===== config.mk =====
export PLATFORM = asap7
export DESIGN_NAME = shift_sequencer
export DESIGN_NICKNAME = d
export VERILOG_FILES = /design/src/rtl/shift_sequencer.sv
export SDC_FILE = /design/constraint.sdc
export NUM_CORES = 1
export LEC_CHECK = 0
export BUFFER_PORTS_ARGS = -buffer_cell BUFx3_ASAP7_75t_R
export CAP_MARGIN = 10
export CORE_MARGIN = 1
export CORE_UTILIZATION = 50
export CORNER = WC
export DETAILED_ROUTE_END_ITERATION = 6
export GPL_TIMING_DRIVEN = 0
export PLACE_DENSITY = 0.77
export REMOVE_ABC_BUFFERS = 1
export SLEW_MARGIN = 5
export SYNTH_ARGS = -nofsm -noshare
export SYNTH_HDL_FRONTEND = slang
export SYNTH_SLANG_ARGS = --single-unit

===== constraint.sdc =====
# times in ps, capacitances in fF
create_clock -name clk -period 470 [get_ports clk]
set_clock_uncertainty 20 [all_clocks]
set_input_delay 94 -clock clk [delete_from_list [all_inputs] [get_ports clk]]
set_output_delay 94 -clock clk [all_outputs]
set_load 1 [all_outputs]

===== src/rtl/shift_sequencer.sv =====
// Multi-cycle shift sequencer: one single-bit logical shift per clock, up to N steps.
// Latency: done is high in the cycle after edge E+k+1, where E is the accept edge and k=min(amount,N).
// Backpressure: none; start is sampled only in IDLE or DONE and is ignored while busy.

// Single-bit logical right shift; the bit shifted out is i_data[0].
module shiftRight #(
  parameter int N = 4
) (
  input  logic [N-1:0] i_data,
  output logic [N-1:0] o_data
);
  assign o_data = {1'b0, i_data[N-1:1]};
endmodule

// Single-bit logical left shift; the bit shifted out is i_data[N-1].
module shiftLeft #(
  parameter int N = 4
) (
  input  logic [N-1:0] i_data,
  output logic [N-1:0] o_data
);
  assign o_data = {i_data[N-2:0], 1'b0};
endmodule

module shift_sequencer #(
  parameter  int N  = 4,
  localparam int AW = $clog2(N) + 1
) (
  input  logic          clk,
  input  logic          rst_n,
  input  logic          start,
  input  logic          dir,
  input  logic [N-1:0]  data_in,
  input  logic [AW-1:0] amount,
  output logic          busy,
  output logic          done,
  output logic [N-1:0]  data_out,
  output logic          carry,
  output logic          zero
);

  typedef enum logic [1:0] {
    S_IDLE  = 2'd0,
    S_SHIFT = 2'd1,
    S_DONE  = 2'd2
  } state_t;

  state_t        r_state;
  state_t        w_next_state;
  logic [N-1:0]  r_data;
  logic          r_dir;
  logic          r_carry;
  logic [AW-1:0] r_cnt;

  logic [N-1:0]  w_right;
  logic [N-1:0]  w_left;
  logic          w_accept;
  logic          w_cnt_zero;
  logic [AW-1:0] w_k;

  // One shared pair of single-bit shifters serves every shift count.
  shiftRight #(.N(N)) u_shift_right (
    .i_data (r_data),
    .o_data (w_right)
  );

  shiftLeft #(.N(N)) u_shift_left (
    .i_data (r_data),
    .o_data (w_left)
  );

  // A request is only taken when no operation is in flight; DONE accepts for back-to-back ops.
  assign w_accept   = start && ((r_state == S_IDLE) || (r_state == S_DONE));
  assign w_cnt_zero = (r_cnt == '0);
  // Counts beyond N would only shift in more zeros, so they saturate at N.
  assign w_k        = (amount > AW'(N)) ? AW'(N) : amount;

  // State register.
  always_ff @(posedge clk or negedge rst_n) begin
    if (!rst_n) begin
      r_state <= S_IDLE;
    end else begin
      r_state <= w_next_state;
    end
  end

  // Next-state logic: SHIFT runs until the step counter is exhausted.
  always_comb begin
    w_next_state = r_state;
    case (r_state)
      S_IDLE:  if (start) w_next_state = S_SHIFT;
      S_SHIFT: if (w_cnt_zero) w_next_state = S_DONE;
      S_DONE:  w_next_state = start ? S_SHIFT : S_IDLE;
      default: w_next_state = S_IDLE;
    endcase
  end

  // Status outputs decoded straight from the state.
  always_comb begin
    busy = 1'b0;
    done = 1'b0;
    case (r_state)
      S_SHIFT: busy = 1'b1;
      S_DONE:  done = 1'b1;
      default: ;
    endcase
  end

  // Datapath: load operand on accept, then one shift per cycle while steps remain.
  always_ff @(posedge clk or negedge rst_n) begin
    if (!rst_n) begin
      r_data  <= '0;
      r_dir   <= 1'b0;
      r_carry <= 1'b0;
      r_cnt   <= '0;
    end else if (w_accept) begin
      r_data  <= data_in;
      r_dir   <= dir;
      r_carry <= 1'b0;
      r_cnt   <= w_k;
    end else if ((r_state == S_SHIFT) && !w_cnt_zero) begin
      r_data  <= r_dir ? w_left : w_right;
      r_carry <= r_dir ? r_data[N-1] : r_data[0];
      r_cnt   <= r_cnt - 1'b1;
    end
  end

  assign data_out = r_data;
  assign carry    = r_carry;
  assign zero     = (r_data == '0);

endmodule


==> results of run 1 <==
-- area by class of cell --
class,count,area share [%]
multi-input combinational,44,35.8
tie,11,3.86
sequential,11,33.5
clock buffer,4,3.40
inverter,9,3.16
tap,30,7.03
timing repair buffer,19,13.2
-- per-stage QoR --
stage	instance area (sq um)	power [mW]	hold WS [ps]
floorplan	9.51	0.113	45.8
global placement	12.0	0.132	74.8
detailed placement	12.0	0.133	75.1
CTS	12.4	0.153	2.69
global route	12.5	0.159	22.3
finish	12.5	0.152	25.6
-- worst max-delay path by stage --
stage,start,endpoint,slack [ps]
after floorplan,r_state[0],data_out[1],120
after global placement,r_state[0],data_out[1],93
after detailed placement,r_state[0],data_out[1],93
after CTS,r_state[0],busy,59
after global routing,r_state[0],busy,45
final,r_state[0],busy,59
-- layer usage --
metal	part of all wire [%]	track usage (%)	vias up
M1	-	-	281
M2	38	12.9	360
M3	45	8.92	45
M4	9.1	1.84	11
M5	6.1	4.28	0
M6	0	0	0
M7	0	0	-
-- worst max-delay path, cell delays in order, from the launching register on --
cell and delay, ps:
DFFASRHQNx1 126, INVx1 45, AND2x2 39, BUFx3 24
-- sequential cells by signal, indices dropped and copies added (netlist names) --
register and count:
r_state 2, r_dir 1, data_out 4, r_cnt 3
carry 1
-- cells in the mapped netlist (2+ instances only) --
master        n  share of area (%)
DFFASRHQNx1  11                 43
INVx1         9                4.1
AND3x1        7                6.4
AOI21x1       6                7.3
AND2x2        5                4.6
NAND2x1       5                4.6
AO21x1        4                3.6
OA211x2       3                3.6
AND4x1        2                2.1
BUFx2         2                1.5
BUFx6f        2                3.0
NOR2x1        2                1.8
OAI21x1       2                2.4
OR4x1         2                2.1
-- report_power, final --
part | internal (mW) | switching [mW]
combinational | 0.0427 | 0.0368
clock | 0.0120 | 0.00771
sequential | 0.0381 | 0.0146
-- cells by family after synthesis --
family | Yosys count | synth area share, %
simple gates | 26 | 25.7
compound gates | 18 | 20.8
other cells | 1 | 0.456
buf+inv | 14 | 9.57
flops | 11 | 43.5
==> results.md, run 1 <==
* Status: complete, no violations
* Reg area at 4.17 sq um
* Endpoint class of the critical path: primary output
* Hold Path Class: primary input to asynchronous set/reset pin
* DRT Pass-1 Iters at 3
* Reg2reg end: data_out[1]
* Final Hold Fails at 0
* Post-route ant nets at 0
* Setup TNS at 0 ps
* Distinct cell type count after synthesis at 22
* Max Root-Sink Buffers at 2
* Die Ht at 6.38 um
* Mapped cell area at 9.59 sq um
* Largest net degree at the start of global routing at 14
* Slew margin rel. at 49.8%
* Total grt overflow at 0
* Full die area at 40.7 sq um
* Cts hold-fix bufs at 0
* Final Util at 71.2%
* Avg Cell Area, Syn at 0.137 sq um
* Crit-path max FO at 7
* CTS Buf Count at 3
* Root buffer cell: BUFx2
* Unrepaired setup endpoints after global routing: no
* Yosys warns at 1
* Iteration-0 DRC Markers at 15
* Routed length per instance at 1.28 um
* Worst EP required at 356 ps
* LEAKAGE at 112 nW
* Finished Layout Cells at 128
* Chip width at 6.38 um
* Worst reg2reg path depth at 4
* Worst EP arrival at 297 ps
* Number of global-route vias before repair at 685
* Drt total wl at 164 um
* Max Slew Vio Count at 0
* Final worst path period share at 87.4%
* Worst vdd ir at 0.00383 V
* Power Dens Cells at 12200 nW/um^2
* Final HPWL DP at 129 um
* Routed via count at 697
* Max frequency at 2440 MHz
* Commonest non-fill, non-tap cells in the layout: 18 x BUFx3, 11 x DFFASRHQNx1, 11 x TIEHIx1
* Final-stage net count at 110
* Row cnt at 15
* Fill count at 104
* Clk Latency, worst-skew pair at 61 ps
* Placed Cells at 123
* Routed length on M4 at 15 um
* Clock-pin slew of the registers on the worst-case setup and hold paths at 37 ps
* M3 Routed Length at 74 um
* Drc violations at 0
* Initial core utilization at 54.8%
* Endpoints failing setup at 0
* Layout cell share with drive strength beyond 1 at 33.7%
* Gpl congestion at 0.497
* First-pass GRT wire length at 288 um
* Post_cts resized at 0
* Post-CTS Setup Inserts at 0
* Gr usage total at 5.56%
* Antenna diode count at 0
* Num Clock Sinks at 11
* TritonCTS clock tree: done
* Fin worst setup slack at 59.4 ps
* I/O pin cnt at 19
* Worst-Margin Slew at 161 ps
* Sequential fraction of the synthesis area at 43.5%
* H-tree levels at 1
* Syn-to-layout area delta at 29.8%
* Cells after synthesis at 70
* CORE AREA at 17.5 sq um
* Most common cell after layout, fill and taps aside: BUFx3
* Multi-input logic area at 4.46 sq um
* Ys flop type: DFFASRHQNx1
* Worst Setup Start Kind: flip-flop
* R2R Setup Slk at 93 ps
* FFs w/ async S/R, synth at 100%
* I/O Buffers at 18
* MaxCap Viol Count at 0
* FF-to-FF Start: r_state[0]
* Drt via density at 5.45
* Minimum clock period at 411 ps
* Wl on M2 at 63 um
* Kind of critical path: flip-flop to primary output
* Place WS at 92.9 ps
* Register bit total from synthesis at 11
Note: power is estimated with default switching activity, not from simulation.
==> run 2, diff against run 1 <==
--- a/config.mk
+++ b/config.mk
@@ -7,12 +7,12 @@
 export LEC_CHECK = 0
 export BUFFER_PORTS_ARGS = -buffer_cell BUFx3_ASAP7_75t_R
 export CAP_MARGIN = 10
+export CORE_ASPECT_RATIO = 1.2
 export CORE_MARGIN = 1
-export CORE_UTILIZATION = 50
+export CORE_UTILIZATION = 25
 export CORNER = WC
 export DETAILED_ROUTE_END_ITERATION = 6
 export GPL_TIMING_DRIVEN = 0
-export PLACE_DENSITY = 0.77
 export REMOVE_ABC_BUFFERS = 1
 export SLEW_MARGIN = 5
 export SYNTH_ARGS = -nofsm -noshare
==> constraint.sdc (replaced) <==
# times in ps, capacitances in fF
create_clock -name clk -period 440 [get_ports clk]
set_clock_uncertainty 20 [all_clocks]
set_input_delay 88 -clock clk [delete_from_list [all_inputs] [get_ports clk]]
set_output_delay 88 -clock clk [all_outputs]
set_load 1 [all_outputs]
==> results.md, run 2 (synthesis results as in run 1) <==
* Final Hold Fails at 0 (unchanged)
* Drt via density at 5.05 (was 5.45)
* Hold Path Class: primary input to asynchronous set/reset pin (unchanged)
* Endpoint class of the critical path: primary output (unchanged)
* Most common cell after layout, fill and taps aside: BUFx3 (unchanged)
* Routed via count at 737 (was 697)
* DRT Pass-1 Iters at 2 (was 3)
* Unrepaired setup endpoints after global routing: no (unchanged)
* CP Cell Sequence: INVx1 > AND2x2 > BUFx3 (unchanged)
* I/O pin cnt at 19 (unchanged)
* Iteration-0 DRC Markers at 25 (was 15)
* I/O Buffers at 18 (unchanged)
* Setup TNS at 0 ps (unchanged)
* Worst EP arrival at 295 ps (was 297 ps)
* Worst EP required at 332 ps (was 356 ps)
* TritonCTS clock tree: done (unchanged)
* Num Clock Sinks at 11 (unchanged)
* Root buffer cell: BUFx2 (unchanged)
* Crit-path max FO at 7 (unchanged)
* Final HPWL DP at 143 um (was 129 um)
* Post_cts resized at 0 (unchanged)
* Initial core utilization at 26.4% (was 54.8%)
* Status: complete, no violations (unchanged)
* Row cnt at 24 (was 15)
* Gpl congestion at 0.487 (was 0.497)
* Full die area at 67.2 sq um (was 40.7 sq um)
* Die Ht at 8.79 um (was 6.38 um)
* Max frequency at 2480 MHz
* Critical path's top delay family: flip-flops (unchanged)
* Drt total wl at 188 um (was 164 um)
* Commonest non-fill, non-tap cells in the layout: 18 x BUFx3, 11 x DFFASRHQNx1, 11 x TIEHIx1 (unchanged)
* Antenna diode count at 0 (unchanged)
* Worst-Margin Slew at 163 ps (was 161 ps)
* Largest net degree at the start of global routing at 14 (unchanged)
* Kind of critical path: flip-flop to primary output (unchanged)
* LEAKAGE at 109 nW (was 112 nW)
* Worst Setup Start Kind: flip-flop (unchanged)
* Multi-input logic area at 4.46 sq um (unchanged)
* Max reg flops at 4 (unchanged)
* Buf/Inv on CP at 2 (unchanged)
* CORE AREA at 36.4 sq um (was 17.5 sq um)
* Max Slew Vio Count at 0 (unchanged)
* Minimum clock period at 403 ps
* R2R Setup Slk at 57 ps (was 93 ps)
* Clock-pin slew of the registers on the worst-case setup and hold paths at 34 ps (was 37 ps)
* Drc violations at 0 (unchanged)
* Power Dens Cells at 12200 nW/um^2 (about the same)
* Gr usage total at 3.89% (was 5.56%)
* Final-stage net count at 110 (unchanged)
* H-tree levels at 1 (unchanged)
* Total grt overflow at 0 (unchanged)
* Final worst path period share at 91.5%
* Dpl cell area at 12.5 sq um (was 12.0 sq um)
* Chip width at 7.65 um (was 6.38 um)
* Layout cell share with drive strength beyond 1 at 33.7% (unchanged)
* Cts hold-fix bufs at 0 (unchanged)
* Final instance area at 12.8 sq um (was 12.5 sq um)
* Endpoints failing setup at 0 (unchanged)
* Fill count at 194 (was 104)
* Syn-to-layout area delta at 33.9% (was 29.8%)
* Clk Latency, worst-skew pair at 60 ps (was 61 ps)
* First-pass GRT wire length at 331 um (was 288 um)
* Worst vdd ir at 0.00558 V (was 0.00383 V)
* Final Util at 35.3% (was 71.2%)
* Max Root-Sink Buffers at 2 (unchanged)
* Slew margin rel. at 49.2% (was 49.8%)
* Crit-path max cell delay at 128 ps (was 126 ps)
* MaxCap Viol Count at 0 (unchanged)
* Routed length per instance at 1.29 um (was 1.28 um)
* Post-route ant nets at 0 (unchanged)
* Post-CTS Setup Inserts at 0 (unchanged)
* Crit path max-delay cell type: DFFASRHQNx1 (unchanged)
* Number of global-route vias before repair at 703 (was 685)
* Reg area at 4.17 sq um (unchanged)
* CTS Buf Count at 3 (unchanged)
run 2: changes by cell type in the layout (fill, tap and decap cells not counted):
cell / delta
BUFx10: -1
BUFx2: +1
run 2: final timing paths:
kind                                  from           to  cells past startpoint
worst min-delay path                 rst_n        r_dir                      2
min in group clk                       dir        r_dir                      2
max in group asynchronous            rst_n  data_out[0]                      2
worst max register to register  r_state[0]  data_out[2]                      4
worst min register to register    r_cnt[2]     r_cnt[2]                      2
worst max-delay path            r_state[0]         busy                      3
run 2: where the power goes:
group	switching (mW)	internal [mW]
sequential	0.0158	0.0407
clock	0.00771	0.00716
combinational	0.0395	0.0457
run 2: area by class of cell:
cell class / count / area share, %
inverter: 9 / 3.06
sequential: 11 / 32.5
tie: 11 / 3.75
tap: 48 / 10.9
multi-input combinational: 44 / 34.7
timing repair buffer: 19 / 12.8
clock buffer: 4 / 2.27
run 2: worst register-to-register path, stage delays in order, from the launching register on:
cell,delay [ps]
DFFASRHQNx1,128
NAND2x1,103
OA211x2,70
AOI21x1,16
AOI21x1,19
run 2: per-layer routing:
metal | share of wire, % | wire length, um | vias to the layer above | track usage [%]
M3 | 46 | 87 | 42 | 6.62
M4 | 8.5 | 16 | 12 | 1.61
M6 | 0 | 0 | 0 | 0
M5 | 4.3 | 8 | 0 | 1.98
M7 | 0 | 0 | - | 0
M2 | 40 | 76 | 402 | 9.02
M1 | - | - | 281 | -
run 2: through the flow:
| stage | power, mW | hold WS [ps] | instances | worst slack, ps |
|---|---|---|---|---|
| CTS | 0.157 | 0.388 | 145 | 36.7 |
| finish | 0.157 | 23.3 | 146 | 37.3 |
| global placement | 0.142 | 69.5 | 141 | 61.3 |
| floorplan | 0.121 | 39.8 | 75 | 89.8 |
| global route | 0.165 | 21.4 | 146 | 23.6 |
| detailed placement | 0.143 | 69.6 | 141 | 57.2 |
==> run 3, diff against run 2 <==
--- a/config.mk
+++ b/config.mk
@@ -7,12 +7,12 @@
 export LEC_CHECK = 0
 export BUFFER_PORTS_ARGS = -buffer_cell BUFx3_ASAP7_75t_R
 export CAP_MARGIN = 10
-export CORE_ASPECT_RATIO = 1.2
 export CORE_MARGIN = 1
-export CORE_UTILIZATION = 25
+export CORE_UTILIZATION = 52
 export CORNER = WC
 export DETAILED_ROUTE_END_ITERATION = 6
 export GPL_TIMING_DRIVEN = 0
+export PLACE_DENSITY = 0.79
 export REMOVE_ABC_BUFFERS = 1
 export SLEW_MARGIN = 5
 export SYNTH_ARGS = -nofsm -noshare
==> results.md, run 3 (synthesis results as in run 1) <==
* Max reg flops at 4 (unchanged)
* Minimum clock period at 401 ps (was 403 ps)
* Final Util at 71.3% (was 35.3%)
* Crit. Startpoint: r_state[0] (unchanged)
* Hold Slack at 23.9 ps (was 23.3 ps)
* Commonest non-fill, non-tap cells in the layout: 18 x BUFx3, 11 x DFFASRHQNx1, 11 x TIEHIx1 (unchanged)
* Worst EP arrival at 293 ps (was 295 ps)
* TritonCTS clock tree: done (unchanged)
* Status: complete, no violations (unchanged)
* Gpl congestion at 0.489 (was 0.487)
* Antenna diode count at 0 (unchanged)
* Worst reg2reg path depth at 4 (unchanged)
* Num Clock Sinks at 11 (unchanged)
* Most common cell after layout, fill and taps aside: BUFx3 (unchanged)
* Final-stage net count at 110 (unchanged)
* CORE AREA at 17.3 sq um (was 36.4 sq um)
* Fill count at 87 (was 194)
* I/O pin cnt at 19 (unchanged)
* CTS Buf Count at 3 (unchanged)
* Max Root-Sink Buffers at 2 (unchanged)
* Critical Path End: busy (unchanged)
* Post-CTS Setup Inserts at 0 (unchanged)
* Initial core utilization at 55.5% (was 26.4%)
* Number of global-route vias before repair at 677 (was 703)
* Clk Latency, worst-skew pair at 58 ps (was 60 ps)
* R2R Setup Slk at 59 ps (was 57 ps)
* Worst vdd ir at 0.00384 V (was 0.00558 V)
* Drt via density at 5.59 (was 5.05)
* LEAKAGE at 109 nW (unchanged)
* First-pass GRT wire length at 279 um (was 331 um)
* Finished Layout Cells at 128 (was 146)
* Largest net degree at the start of global routing at 14 (unchanged)
* Layout cell share with drive strength beyond 1 at 33.7% (unchanged)
* Chip width at 6.30 um (was 7.65 um)
* Placed Cells at 123 (was 141)
* Root buffer cell: BUFx2 (unchanged)
* Final instance area at 12.3 sq um (was 12.8 sq um)
* Final worst path period share at 91.1% (was 91.5%)
* Kind of critical path: flip-flop to primary output (unchanged)
* Final HPWL DP at 120 um (was 143 um)
* Hold Path Class: primary input to asynchronous set/reset pin (unchanged)
* MaxCap Viol Count at 0 (unchanged)
* Gr usage total at 5.39% (was 3.89%)
* Unrepaired setup endpoints after global routing: no (unchanged)
* Total grt overflow at 0 (unchanged)
* Final Hold Fails at 0 (unchanged)
* Die Ht at 6.30 um (was 8.79 um)
* Clock-pin slew of the registers on the worst-case setup and hold paths at 33 ps (was 34 ps)
* Dpl cell area at 12.0 sq um (was 12.5 sq um)
* DRT Pass-1 Iters at 2 (unchanged)
* Row cnt at 15 (was 24)
* Endpoint class of the critical path: primary output (unchanged)
* Routed length per instance at 1.26 um (was 1.29 um)
* H-tree levels at 1 (unchanged)
* FF-to-FF Start: r_state[0] (unchanged)
* Worst-Margin Slew at 164 ps (was 163 ps)
* I/O Buffers at 18 (unchanged)
* Worst EP required at 332 ps (about the same)
* Drt total wl at 161 um (was 188 um)
* Max frequency at 2490 MHz (was 2480 MHz)
* Worst Setup Start Kind: flip-flop (unchanged)
* Slew margin rel. at 48.7% (was 49.2%)
* Iteration-0 DRC Markers at 20 (was 25)
* Reg2reg end: data_out[2] (unchanged)
* Crit-path max FO at 7 (unchanged)
* Syn-to-layout area delta at 28.4% (was 33.9%)
* Power Dens Cells at 12700 nW/um^2 (was 12200 nW/um^2)
* Post-route ant nets at 0 (unchanged)
* Full die area at 39.6 sq um (was 67.2 sq um)
* Max Slew Vio Count at 0 (unchanged)
* Drc violations at 0 (unchanged)
* Endpoints failing setup at 0 (unchanged)
* Routed via count at 716 (was 737)
* Setup TNS at 0 ps (unchanged)
==> run 3: worst min-delay path by stage <==
stage / endpoint / depth (start not counted)
6_report: r_state[0] / 2
5_1_grt: r_dir / 2
4_1_cts: r_cnt[1] / 1
3_5_place_dp: r_cnt[2] / 1
3_3_place_gp: r_cnt[1] / 1
2_1_floorplan: carry / 0
==> run 3: routing by layer <==
layer  GRT usage, %  vias up  routed length [um]
M3             8.84       60                  73
M5             2.53        0                   7
M4             2.89       12                  19
M6                0        0                   0
M1                -      281                   -
M2             12.5      363                  60
M7                0        -                   0
==> run 3: final cells by class <==
cell class / instances / area [sq um] / area share [%]
multi-input combinational: 44 / 4.46 / 36.2
sequential: 11 / 4.17 / 33.8
clock buffer: 4 / 0.292 / 2.37
timing repair buffer: 19 / 1.65 / 13.4
tie: 11 / 0.481 / 3.91
inverter: 9 / 0.394 / 3.20
tap: 30 / 0.875 / 7.10
==> run 3: stage by stage <==
step / power, mW / setup WS [ps]
floorplan: 0.121 / 89.8
global placement: 0.141 / 63.1
detailed placement: 0.142 / 62.6
CTS: 0.156 / 41.5
global route: 0.163 / 30.0
finish: 0.156 / 39.0
==> run 3: timing repair <==
action | 4_1_cts | 5_1_grt
gates resized for setup | 0 | 0
hold endpoints to repair | 0 | 8
hold buffers | 0 | 1
==> run 3: power breakdown <==
| group | switching (mW) | internal, mW | leakage [nW] |
|---|---|---|---|
| combinational | 0.0397 | 0.0457 | 79.4 |
| sequential | 0.0155 | 0.0407 | 26.0 |
| clock | 0.00757 | 0.00716 | 3.77 |
| total | 0.0628 | 0.0935 | 109 |
==> run 3: critical path, cell delays in order (launching register included) <==
cell and delay, ps:
DFFASRHQNx1 126, INVx1 45, AND2x2 39, BUFx3 24
